[config.mk]
export PLATFORM = ihp-sg13g2
export DESIGN_NAME = reaction_timer_core
export DESIGN_NICKNAME = d
export VERILOG_FILES = /design/src/rtl/reaction_timer_core.sv
export SDC_FILE = /design/constraint.sdc
export NUM_CORES = 1
export LEC_CHECK = 0
export ABC_AREA = 1
export CAP_MARGIN = 5
export CELL_PAD_IN_SITES_DETAIL_PLACEMENT = 1
export CELL_PAD_IN_SITES_GLOBAL_PLACEMENT = 1
export CORE_UTILIZATION = 35
export CTS_CLUSTER_DIAMETER = 30
export DETAILED_ROUTE_END_ITERATION = 10
export DONT_BUFFER_PORTS = 1
export PLACE_DENSITY = 0.66
export SYNTH_ARGS = -nofsm -noshare
export SYNTH_HDL_FRONTEND = slang
export SYNTH_SLANG_ARGS = --single-unit
export TNS_END_PERCENT = 30
[constraint.sdc]
create_clock -name clk -period 2.55 [get_ports clk]
set_clock_uncertainty 0.2 [all_clocks]
set_input_delay 0 -clock clk [delete_from_list [all_inputs] [get_ports clk]]
set_output_delay 0 -clock clk [all_outputs]
set_load 0.1 [all_outputs]
[src/rtl/reaction_timer_core.sv]
// Reaction timer game sequencer: idle, random pre-delay, millisecond response
// timing and result hold. The 13-bit count feeds the binary-to-BCD converter.
module reaction_timer_core #(
    parameter int          TICK_DIV     = 100000,
    parameter int          MIN_DELAY_MS = 1000,
    parameter logic [15:0] LFSR_SEED    = 16'hACE1
) (
    input  logic        clk,
    input  logic        reset,
    input  logic        start,
    input  logic        stop,
    output logic [12:0] count,
    output logic        led,
    output logic        busy,
    output logic        done,
    output logic        early,
    output logic        timeout
);

    typedef enum logic [1:0] {
        S_IDLE   = 2'd0,
        S_WAIT   = 2'd1,
        S_TIMING = 2'd2,
        S_RESULT = 2'd3
    } state_t;

    localparam logic [19:0] TICK_MAX   = 20'(TICK_DIV - 1);
    localparam logic [12:0] DELAY_BASE = 13'(MIN_DELAY_MS);
    localparam logic [12:0] COUNT_MAX  = 13'h1FFF;

    state_t      state_r;
    logic [19:0] presc_r;
    logic [15:0] lfsr_r;
    logic [12:0] delay_r;
    logic        tick_s;
    logic [12:0] delay_load_s;

    // Fibonacci LFSR step, taps 16,14,13,11; a nonzero state never maps to zero.
    function automatic logic [15:0] lfsr_step(input logic [15:0] s);
        return {s[14:0], s[15] ^ s[13] ^ s[12] ^ s[10]};
    endfunction

    assign tick_s       = (presc_r == TICK_MAX);
    assign delay_load_s = DELAY_BASE + {2'b00, lfsr_r[10:0]};

    // Free-running LFSR: advances every cycle so the user's start timing picks the delay.
    always_ff @(posedge clk) begin
        if (reset) begin
            lfsr_r <= LFSR_SEED;
        end else begin
            lfsr_r <= lfsr_step(lfsr_r);
        end
    end

    // Game FSM with prescaler, delay counter and all registered outputs.
    always_ff @(posedge clk) begin
        if (reset) begin
            state_r <= S_IDLE;
            presc_r <= 20'd0;
            delay_r <= 13'd0;
            count   <= 13'd0;
            led     <= 1'b0;
            busy    <= 1'b0;
            done    <= 1'b0;
            early   <= 1'b0;
            timeout <= 1'b0;
        end else begin
            // Default prescaler advance; every state entry below overrides it with 0.
            presc_r <= tick_s ? 20'd0 : presc_r + 20'd1;
            case (state_r)
                S_IDLE, S_RESULT: begin
                    if (start) begin
                        state_r <= S_WAIT;
                        presc_r <= 20'd0;
                        delay_r <= delay_load_s;
                        count   <= 13'd0;
                        early   <= 1'b0;
                        timeout <= 1'b0;
                        busy    <= 1'b1;
                        done    <= 1'b0;
                        led     <= 1'b0;
                    end
                end
                S_WAIT: begin
                    // A false start beats a tick landing in the same cycle.
                    if (stop) begin
                        state_r <= S_RESULT;
                        presc_r <= 20'd0;
                        count   <= 13'd0;
                        early   <= 1'b1;
                        busy    <= 1'b0;
                        done    <= 1'b1;
                        led     <= 1'b0;
                    end else if (tick_s) begin
                        if (delay_r == 13'd1) begin
                            state_r <= S_TIMING;
                            presc_r <= 20'd0;
                            delay_r <= 13'd0;
                            count   <= 13'd0;
                            led     <= 1'b1;
                        end else begin
                            delay_r <= delay_r - 13'd1;
                        end
                    end
                end
                S_TIMING: begin
                    // stop freezes count at its pre-edge value, even on a tick.
                    if (stop) begin
                        state_r <= S_RESULT;
                        presc_r <= 20'd0;
                        early   <= 1'b0;
                        busy    <= 1'b0;
                        done    <= 1'b1;
                        led     <= 1'b0;
                    end else if (tick_s) begin
                        if (count == COUNT_MAX) begin
                            state_r <= S_RESULT;
                            presc_r <= 20'd0;
                            timeout <= 1'b1;
                            busy    <= 1'b0;
                            done    <= 1'b1;
                            led     <= 1'b0;
                        end else begin
                            count <= count + 13'd1;
                        end
                    end
                end
                default: begin
                    state_r <= S_IDLE;
                    presc_r <= 20'd0;
                    delay_r <= 13'd0;
                    count   <= 13'd0;
                    led     <= 1'b0;
                    busy    <= 1'b0;
                    done    <= 1'b0;
                    early   <= 1'b0;
                    timeout <= 1'b0;
                end
            endcase
        end
    end

endmodule

==> metrics.md, run 1 <==
| Metric | Value |
|---|---|
| Pins over their fanout limit | `1` |
| Crit path max-delay cell type | `nor3_1` |
| Antenna-violating nets left | `0` |
| Synthesis-to-layout area growth | `17.78%` |
| Fraction of layout cells with a size suffix above 1 | `0.06019` |
| Vias in the first global route | `approximately 3,000` |
| Crit share post-route | `0.8776` |
| RSZ-0062 raised after global routing | `no` |
| Post-route DRC | `0` |
| Largest net degree at the start of global routing | `26` |
| Total Wirelength | `between 10,000 and 15,000 um` |
| Die width | `167.7 um` |
| Hold path start | `start` |
| Avg Cell Area, Syn | `15.41 um2` |
| Mapped Cells | `400` |
| Final hold vios | `0` |
| GP Congestion | `0.4355` |
| CP cell instances | `inv_1 -> nand3_1 -> nor3_1 -> nand3_1 -> nor3_1 -> nand2b_1 -> buf_2 -> inv_1 -> a21oi_1 -> o21ai_1 -> a21oi_1` |
| First-pass DRT Iterations | `4` |
| Tap cells | `0` |
| Initial core utilization | `0.3633` |
| Worst hold-check path type | `input pin to register` |
| H-tree levels | `4` |
| WHS Path Cells | `3` |
| Xor/xnor share of the synthesized area | `0.01884` |
| Synth top area share | `0.5484` |
| Status | `finished, violations left` |
| WP buf/inv | `3` |
| Arr. time, crit path | `2.25 ns` |
| First-pass GRT wire length | `18,810 um` |
| Final nets | `510` |
| GRT overflow | `0` |
| Die ar. | `28,120 um2` |
| GRT Total Usage | `0.05868` |
| Pleak | `580.2 nW` |
| Clk Latency, worst-skew pair | `0.34 ns` |
| Area leader, netlist | `dfrbpq_1` |
| Final Critical Period | `between 2 and 2.5 ns` |
| Count leader, synth | `dfrbpq_1` |
| CP Depth | `11` |
| Most instantiated cells after synthesis | `69 x dfrbpq_1, 51 x inv_1, 51 x nor2_1, 37 x a21oi_1, 36 x nand2_1` |
| Vias | `between 2,000 and 3,000` |
| CTS Root Cell | `buf_4` |
| Final TNS setup | `0 ns` |
| CTS Buf Count | `17` |
| Antenna violations before repair | `0` |
| Synth cell types | `28` |
| Fillers | `about 1,200` |
| FMAX | `approximately 450 MHz` |
| Slew Limit Fails | `0` |
| Crit end category | `register` |
| Register area | `3380 um2` |
| Die Ht | `167.7 um` |
| Reg2Reg Launch Point | `presc_r[11]` |
| Max cap viols | `0` |
| Core Rows | `34` |
| Violated checks | `fanout limit` |
| Clock sinks | `69` |
| Slew HR | `0.8007` |
| Main combinational cell family by area after synthesis | `simple AND/OR/NAND/NOR gates` |
| PortBufs | `0` |
| Mux share of post-synthesis cell area | `0` |
| Post-synth top flop | `dfrbpq_1` |
| Synth top area cells | `dfrbpq_1 55%, nor2_1 6.0%, a21oi_1 5.4%, o21ai_1 4.7%, inv_1 4.5%` |
| Fin util | `0.4279` |
| Metal2 wire length | `6667 um` |
| Clk buf depth | `2` |
| Required time worst endpoint | `2.56 ns` |
| Synth Register Bits | `69` |
| Post-synthesis sequential area ratio | `0.5484` |
| Simple-gate share of the synthesized area | `0.2552` |
| Worst Setup Path Type | `register to register` |
| Startpoint types | `register` |
| Footprint of the multi-input gates | `about 2400 um2` |
| Largest delay share family, worst path | `simple AND/OR/NAND/NOR gates` |
| WL Metal3 | `~4400 um` |
| DR WL Metal4 | `191 um` |
| CTS tree | `done` |
| Vias per cell | `5.513` |
| Setup bufs post-CTS | `0` |
| Yosys warnings | `1` |
| 1st-iter DRT viols | `114` |
| Io pins | `22` |
| Clock slew at reported path FFs | `0.03 ns` |
| Compound-gate portion of the synthesized area | `0.1139` |
| Final setup viols | `0` |
| R2R depth | `11` |
| R2R Path End | `delay_r[8]` |
| Peak supply drop | `18.49 mV` |
| Power Dens Cells | `385.8 nW/um2` |
| DP Wirelength | `8528 um` |
| Cell Area, Synth | `6164 um2` |
| Slowest cell delay on critical path | `between 0.3 and 0.4 ns` |
| R2r setup slk | `0.31 ns` |
| Worst slew pin tran | `around 0.50 ns` |
| Core area | `16,960 um2` |
| ANT cells | `0` |
| WHS | `0.05383 ns` |
| Drt wl/cell | `between 20 and 25 um` |
| Worst Path Max Fanout | `8` |
| Hold EP | `busy` |
## layer usage
layer	track usage	vias up	part of all wire
Metal5	0	-	0.00027
Metal4	0	2	0.017
Metal3	0.08466	29	0.39
Metal2	0.1589	1278	0.59
Metal1	-	1530	-
## layout by cell type (no fill, tap or decap), types with 3 or more instances in the layout
| master | n |
|---|---|
| xnor2_1 | 6 |
| buf_1 | 25 |
| dlygate4sd3_1 | 3 |
| nor3_1 | 28 |
| a22oi_1 | 3 |
| inv_1 | 62 |
| nor2b_1 | 12 |
| tiehi | 69 |
| nand4_1 | 4 |
| nand2_2 | 4 |
| o21ai_1 | 32 |
| dfrbpq_1 | 69 |
| nand2b_1 | 13 |
| a221oi_1 | 3 |
| a21oi_1 | 37 |
| nand3_1 | 24 |
| buf_8 | 16 |
| nand2_1 | 36 |
| nor3_2 | 4 |
| nor2_1 | 51 |
## cell type report
cell class,instances,share of cell area
flip-flops and latches,69,0.4656
inverters,53,0.04074
clock inverters,11,0.008248
multi-input cells,267,0.3294
clock buffers,17,0.05399
tie cells,69,0.06898
repair buffers,29,0.03299
## sequential cells by signal, indices dropped and copies added (netlist names)
signal   cells
count       13
early        1
state_r      2
presc_r     20
done         1
lfsr_r      16
busy         1
delay_r     13
led          1
timeout      1
## per-stage QoR
step           power, mW  worst slack, ns  instances  instance area [um2]
3_5_place_dp       2.009           0.3158        479                 6722
4_1_cts            2.824           0.2983        510                 7223
5_1_grt            2.934          0.05820        515                 7259
6_report           2.800           0.3121        515                 7259
3_3_place_gp       2.000           0.3167        479                 6722
2_1_floorplan      1.925           0.3195        468                 6657
## worst register-to-register path, stage delays in order, from the launching register on
cell and delay [ns]:
dfrbpq_1 0.18, inv_1 0.07, nand3_1 0.08, nor3_1 0.15, nand3_1 0.24, nor3_1 0.37, nand2b_1 0.26, buf_2 0.18
inv_1 0.13, a21oi_1 0.10, o21ai_1 0.07, a21oi_1 0.08
## worst max path at each step
stage                      from  slack, ns    endpoint
floorplan              count[1]       0.32    count[5]
global placement    presc_r[11]       0.32  delay_r[8]
detailed placement  presc_r[11]       0.32  delay_r[8]
CTS                 presc_r[11]       0.30  delay_r[8]
global route        presc_r[11]       0.06  delay_r[8]
finish              presc_r[11]       0.31  delay_r[8]
## where the power goes
| part | internal [mW] | switching [mW] | total, mW |
|---|---|---|---|
| Sequential | 1.56 | 0.0683 | 1.63 |
| Clock | 0.486 | 0.309 | 0.795 |
| Combinational | 0.0999 | 0.277 | 0.377 |
| Total | 2.15 | 0.654 | 2.80 |
## repair_timing
action / 4_1_cts / 5_1_grt
endpoints found under the setup margin: 0 / 0
hold buffers: 3 / 0
endpoints found under the hold margin: 52 / 0
resized for setup: 0 / 0
## logic make-up (layout without fill, tap and decap cells)
group	after synthesis	count (layout)
and+or+nand+nor	184	184
AOI/OAI and AO/OA	75	75
DFF	69	69
buffers and inverters	63	110
xor gates and xnor gates	8	8
other	1	69
(Power assumes the default switching activity.)
==> run 2: changes to the inputs <==
--- a/config.mk
+++ b/config.mk
@@ -5,7 +5,7 @@
 export SDC_FILE = /design/constraint.sdc
 export NUM_CORES = 1
 export LEC_CHECK = 0
-export ABC_AREA = 1
+export ABC_AREA = 0
 export CAP_MARGIN = 5
 export CELL_PAD_IN_SITES_DETAIL_PLACEMENT = 1
 export CELL_PAD_IN_SITES_GLOBAL_PLACEMENT = 1
==> run 2 against run 1 <==
Effect of this change: via count grew 5.4%; critical path type unchanged; sequential share of layout area shrank 2.4 points; die area up 4.4%; sequential cell count did not move; global-route usage grew 0.082 points; register-to-register slack got worse by 0.14 ns; area after synthesis up 5.6%; power increased by 1.0%; highest routed layer is now Metal4; critical path depth is 3 lower; the run still ends with fanout limit unresolved.
==> metrics.md, run 2 <==
| Metric | Value |
|---|---|
| Most instantiated cells after synthesis | `69 x dfrbpq_1, 44 x nor2_1, 32 x a21oi_1, 31 x o21ai_1, 28 x nand2_1` |
| Pleak | `around 620 nW` |
| Crit share post-route | `0.9334` |
| Core area | `17,970 um2` |
| CTS Root Cell | `buf_4` |
| Worst hold-check path type | `register to register` |
| Worst Path Max Fanout | `8` |
| H-tree levels | `4` |
| Count leader, synth | `dfrbpq_1` |
| Int Pwr | `2.182 mW` |
| DR WL Metal4 | `233 um` |
| Required time worst endpoint | `2.57 ns` |
| Max cap viols | `0` |
| CP Depth | `8` |
| Main combinational cell family by area after synthesis | `simple AND/OR/NAND/NOR gates` |
| Antenna-violating nets left | `0` |
| Largest delay share family, worst path | `simple AND/OR/NAND/NOR gates` |
| Post-route DRC | `0` |
| Mux share of post-synthesis cell area | `0.005577` |
| Status | `finished, violations left` |
| WL Metal3 | `5432 um` |
| Vias in the first global route | `roughly 3,000` |
| Crit path max-delay cell type | `dlygate4sd3_1` |
| Design Power | `2.829 mW` |
| Max reg flops | `20` |
| Post_cts resized | `0` |
| Clk buf depth | `2` |
| CTS Buf Count | `17` |
| Worst Setup Path Type | `register to register` |
| R2R depth | `8` |
| Arr. time, crit path | `2.40 ns` |
| Power Dens Cells | `between 300 and 400 nW/um2` |
| Crit end category | `register` |
| FMAX | `420.1 MHz` |
| Reg2Reg Launch Point | `presc_r[0]` |
| Top flop regs | `presc_r (20), lfsr_r (16)` |
| Clock sinks | `69` |
| Initial core utilization | `0.3620` |
| Clock slew at reported path FFs | `0.03 ns` |
| Slew Limit Fails | `0` |
| Pins over their fanout limit | `1` |
| Synth top area cells | `dfrbpq_1 52%, nor2_1 4.9%, a21oi_1 4.5%, o21ai_1 4.3%, xor2_1 3.8%` |
| R2r setup slk | `between 0.15 and 0.2 ns` |
| R2R Path End | `count[6]` |
| Peak supply drop | `approximately 4.7 mV` |
| Area leader, netlist | `dfrbpq_1` |
| Metal2 wire length | `about 6900 um` |
| Slew HR | `0.7897` |
| Clock share of power | `0.286` |
| Compound-gate portion of the synthesized area | `0.1255` |
| Worst slew pin tran | `0.5274 ns` |
| Slowest cell delay on critical path | `0.41 ns` |
| Startpoint types | `register` |
| Tap cells | `0` |
| Synth cell types | `36` |
| GRT Total Usage | `0.05950` |
| Xor/xnor share of the synthesized area | `0.06024` |
| Die width | `171.3 um` |
| Die ar. | `29,360 um2` |
| Synth top area share | `0.5195` |
| Worst Setup SP | `presc_r[0]` |
| Mapped Cells | `392` |
| Comb power frac | `0.136` |
| Final hold vios | `0` |
| Final setup viols | `0` |
| Cell Area, Synth | `between 6000 and 7000 um2` |
| Final Critical Period | `2.380 ns` |
| Clk Latency, worst-skew pair | `0.34 ns` |
| Simple-gate share of the synthesized area | `0.2518` |
| Drt wl/cell | `24.48 um` |
| First-pass DRT Iterations | `4` |
| DP Wirelength | `8684 um` |
| Antenna violations before repair | `0` |
| Final TNS setup | `0 ns` |
| Fin util | `0.4257` |
| CTS tree | `done` |
| Io pins | `22` |
| Fillers | `1,277` |
| Post-synthesis sequential area ratio | `0.5195` |
| Top reg by flops | `presc_r` |
| GP Congestion | `roughly 0.44` |
| Commonest non-fill, non-tap cells in the layout | `69 x dfrbpq_1, 69 x tiehi, 44 x nor2_1` |
| Final nets | `between 500 and 600` |
| PortBufs | `0` |
| Synthesis-to-layout area growth | `17.60%` |
| First-pass GRT wire length | `19,680 um` |
| Avg Cell Area, Syn | `16.60 um2` |
| Synth Register Bits | `69` |
| Yosys warnings | `1` |
| ANT cells | `0` |
| Post-synth top flop | `dfrbpq_1` |
| GRT overflow | `0` |
| Sw frac | `0.2286` |
| Sequential Power Share | `0.579` |
| Largest net degree at the start of global routing | `44` |
| Total Wirelength | `around 13,000 um` |
| Critical path capture point | `count[6]` |
| Fraction of layout cells with a size suffix above 1 | `0.05469` |
| 1st-iter DRT viols | `143` |
| Vias per cell | `5.844` |
| RSZ-0062 raised after global routing | `no` |
| Core Rows | `35` |
| Vias | `between 2,000 and 3,000` |
| Violated checks | `fanout limit` |
| Sw power | `0.6466 mW` |
| WP buf/inv | `2` |
| Die Ht | `approximately 170 um` |
| CP cell instances | `nand4_1 -> or4_1 -> or4_2 -> a21oi_2 -> or2_2 -> buf_1 -> a221oi_1 -> dlygate4sd3_1` |
-- run 2: logic make-up (layout without fill, tap and decap cells) --
family / after synthesis / in the layout
AOI/OAI and AO/OA: 81 / 81
muxes: 2 / 2
other: 1 / 69
xor gates and xnor gates: 27 / 27
buffers and inverters: 34 / 86
DFF: 69 / 69
and+or+nand+nor: 178 / 178
-- run 2: metrics by stage --
step / setup slack (ns) / instances / hold WS (ns) / instance area, um2
floorplan: 0.5880 / 460 / 0.02665 / 7000
global placement: 0.5603 / 468 / -0.1264 / 7036
detailed placement: 0.5188 / 468 / -0.1195 / 7036
CTS: 0.09318 / 500 / 0.06255 / 7553
global route: 0.05419 / 512 / 0.07540 / 7651
finish: 0.1699 / 512 / 0.06071 / 7651
-- run 2: per-layer routing --
| metal | vias up | share of wire | GRT usage |
|---|---|---|---|
| Metal1 | 1576 | - | - |
| Metal2 | 1374 | 0.55 | 0.1495 |
| Metal3 | 42 | 0.43 | 0.09413 |
| Metal4 | 0 | 0.019 | 0 |
| Metal5 | - | 0 | 0 |
-- run 2: worst min path at each step --
stage / from / end / slack (ns) / cells past startpoint
after floorplan: start / count[12] / 0.03 / 3
after global placement: reset / lfsr_r[14] / -0.13 / 1
after detailed placement: reset / delay_r[11] / -0.12 / 1
after CTS: lfsr_r[11] / lfsr_r[12] / 0.06 / 1
after global routing: lfsr_r[11] / lfsr_r[12] / 0.08 / 1
final: lfsr_r[11] / lfsr_r[12] / 0.06 / 1
-- run 2: cell type report --
type                            count  area (um2)  share of cell area
Inverter                           18       97.98             0.01281
Clock inverter                     11       59.88            0.007825
Clock buffer                       17       391.9             0.05122
Tie cell                           69       500.8             0.06545
Multi-Input combinational cell    288        2883              0.3768
Timing Repair Buffer               40       337.5             0.04411
Sequential cell                    69        3380              0.4418
-- run 2: power by group through the flow --
stage                     logic, mW  clock network (mW)  registers (mW)
final                         0.383               0.808            1.64
after floorplan               0.304                   0            1.63
after detailed placement      0.365                   0            1.65
after global placement        0.358                   0            1.65
after CTS                     0.379               0.830            1.64
after global routing          0.431               0.890            1.65
-- run 2: timing repair --
action / in CTS / in global routing
endpoints found under the hold margin: 61 / 1
endpoints found under the setup margin: 0 / 1
hold buffers: 4 / 1
setup buffers: 0 / 3
-- run 2: worst register-to-register path: cells and delay by family, from the launching register on --
family / cells / stage delay, ns
flops: 1 / 0.24
compound gates: 2 / 0.25
simple gates: 4 / 0.98
buf+inv: 2 / 0.60
==> run 3: changes to the inputs <==
--- a/config.mk
+++ b/config.mk
@@ -13,7 +13,7 @@
 export CTS_CLUSTER_DIAMETER = 30
 export DETAILED_ROUTE_END_ITERATION = 10
 export DONT_BUFFER_PORTS = 1
-export PLACE_DENSITY = 0.66
+export PLACE_DENSITY_LB_ADDON = 0.25
 export SYNTH_ARGS = -nofsm -noshare
 export SYNTH_HDL_FRONTEND = slang
 export SYNTH_SLANG_ARGS = --single-unit
==> run 3 against run 2 <==
Effect of this change: the run still ends with fanout limit unresolved; die area unchanged; register-to-register slack about the same; sequential cell count unchanged; count of clock-buffer cells in the layout unchanged; largest cell class unchanged; largest power group unchanged; highest routed layer unchanged.
==> metrics.md, run 3 (synthesis gave the netlist of run 2 again) <==
| Metric | Value |
|---|---|
| Status | `finished, violations left` |
| Violated checks | `fanout limit` |
| Synthesis-to-layout area growth | `17.79%` |
| Metal3 global-route usage | `0.08859` |
| Final Critical Period | `2.387 ns` |
| Required time worst endpoint | `2.56 ns` |
| Top flop regs | `presc_r (20), lfsr_r (16)` |
| Vias in the first global route | `~3,000` |
| Post_cts resized | `0` |
| Antenna violations before repair | `0` |
| Fillers | `1,281` |
| CTS Root Cell | `buf_4` |
| DP Wirelength | `about 8500 um` |
| First-pass GRT wire length | `18,980 um` |
| Largest delay share family, worst path | `simple AND/OR/NAND/NOR gates` |
| First-pass DRT Iterations | `6` |
| Die Ht | `171.3 um` |
| Core area | `17,970 um2` |
| GRT overflow | `0` |
| Max reg flops | `20` |
| Slew Limit Fails | `0` |
| Total Wirelength | `about 12,000 um` |
| Commonest non-fill, non-tap cells in the layout | `69 x dfrbpq_1, 69 x tiehi, 44 x nor2_1` |
| Post-route DRC | `0` |
| Crit path max-delay cell type | `dlygate4sd3_1` |
| Vias per cell | `5.733` |
| Initial core utilization | `0.3620` |
| Clk buf depth | `2` |
| Startpoint types | `register` |
| Worst Setup Path Type | `register to register` |
| GRT Total Usage | `0.05756` |
| Final hold vios | `0` |
| Clk Latency, worst-skew pair | `0.33 ns` |
| Io pins | `22` |
| Antenna-violating nets left | `0` |
| ANT cells | `0` |
| Sw frac | `0.2260` |
| Worst slew pin tran | `0.5326 ns` |
| Peak supply drop | `3.617 mV` |
| H-tree levels | `4` |
| RSZ-0062 raised after global routing | `no` |
| CP cell instances | `nor4_1 -> nand3_1 -> or4_2 -> a21oi_2 -> or2_2 -> buf_1 -> a221oi_1 -> dlygate4sd3_1` |
| Power Dens Cells | `367.7 nW/um2` |
| Clock share of power | `0.285` |
| WP buf/inv | `2` |
| Slowest cell delay on critical path | `0.42 ns` |
| Core Rows | `35` |
| Max cap viols | `0` |
| Pins over their fanout limit | `1` |
| Final setup viols | `0` |
| Top reg by flops | `presc_r` |
| Comb power frac | `0.134` |
| Sw power | `0.6370 mW` |
| Die width | `~170 um` |
| Busiest layer in global routing | `Metal2` |
| PortBufs | `0` |
| Die ar. | `29,360 um2` |
| GP Congestion | `about 0.45` |
| WHS | `about 0.064 ns` |
| Grt Metal2 use | `0.1478` |
| Slew HR | `0.7876` |
| Fraction of layout cells with a size suffix above 1 | `0.05253` |
| 1st-iter DRT viols | `156` |
| CTS tree | `done` |
| Final TNS setup | `0 ns` |
| Vias | `2,947` |
| Arr. time, crit path | `around 2.4 ns` |
| FMAX | `418.9 MHz` |
| Design Power | `2.818 mW` |
| Crit share post-route | `0.9361` |
| Drt wl/cell | `23.49 um` |
| Pleak | `622.1 nW` |
| Worst Path Max Fanout | `8` |
| Largest net degree at the start of global routing | `44` |
| Clock slew at reported path FFs | `0.03 ns` |
| Int Pwr | `2.181 mW` |
| CTS Buf Count | `17` |
| Tap cells | `0` |
| Crit end category | `register` |
| Worst hold-check path type | `register to register` |
| Clock sinks | `69` |
| Grt Metal4 use | `0` |
| Sequential Power Share | `0.581` |
| Final nets | `509` |
## run 3: power by group through the flow
stage               sequential [mW]  clock (mW)  combinational, mW
floorplan                      1.63           0              0.304
global placement               1.65           0              0.355
detailed placement             1.65           0              0.359
CTS                            1.64       0.833              0.374
global route                   1.64       0.885              0.424
finish                         1.64       0.803              0.379
## run 3: worst paths after layout
path,from,end,slack [ns],cells past startpoint
max reg2reg,presc_r[8],count[6],0.16,8
min,lfsr_r[11],lfsr_r[12],0.06,1
max,presc_r[8],count[6],0.16,8
min reg2reg,lfsr_r[11],lfsr_r[12],0.06,1
## run 3: final cells by class
cell class,instances,area (um2),share of cell area
Sequential cell,69,3380,0.4411
Multi-Input combinational cell,288,2883,0.3762
Tie cell,69,500.8,0.06534
Clock buffer,17,391.9,0.05114
Timing Repair Buffer,42,350.2,0.04569
Inverter,18,97.98,0.01278
Clock inverter,11,59.88,0.007812
## run 3: stage by stage
stage | worst slack [ns] | std cells | area (um2) | util
detailed placement | 0.5121 | 469 | 7044 | 0.3919
finish | 0.1630 | 514 | 7664 | 0.4265
global placement | 0.5853 | 469 | 7044 | 0.3919
global route | 0.01898 | 514 | 7664 | 0.4265
floorplan | 0.5880 | 460 | 7000 | -
CTS | 0.07308 | 502 | 7577 | 0.4216
## run 3: repair_timing
| item | CTS | global route |
|---|---|---|
| endpoints found under the hold margin | 69 | 0 |
| setup buffers | 0 | 4 |
| endpoints found under the setup margin | 0 | 1 |
| hold buffers | 5 | 0 |
## run 3: per-layer routing
metal   routed length (um)  part of all wire
Metal2                6840              0.57
Metal3                5104              0.42
Metal4                 127             0.011
Metal5                   0                 0
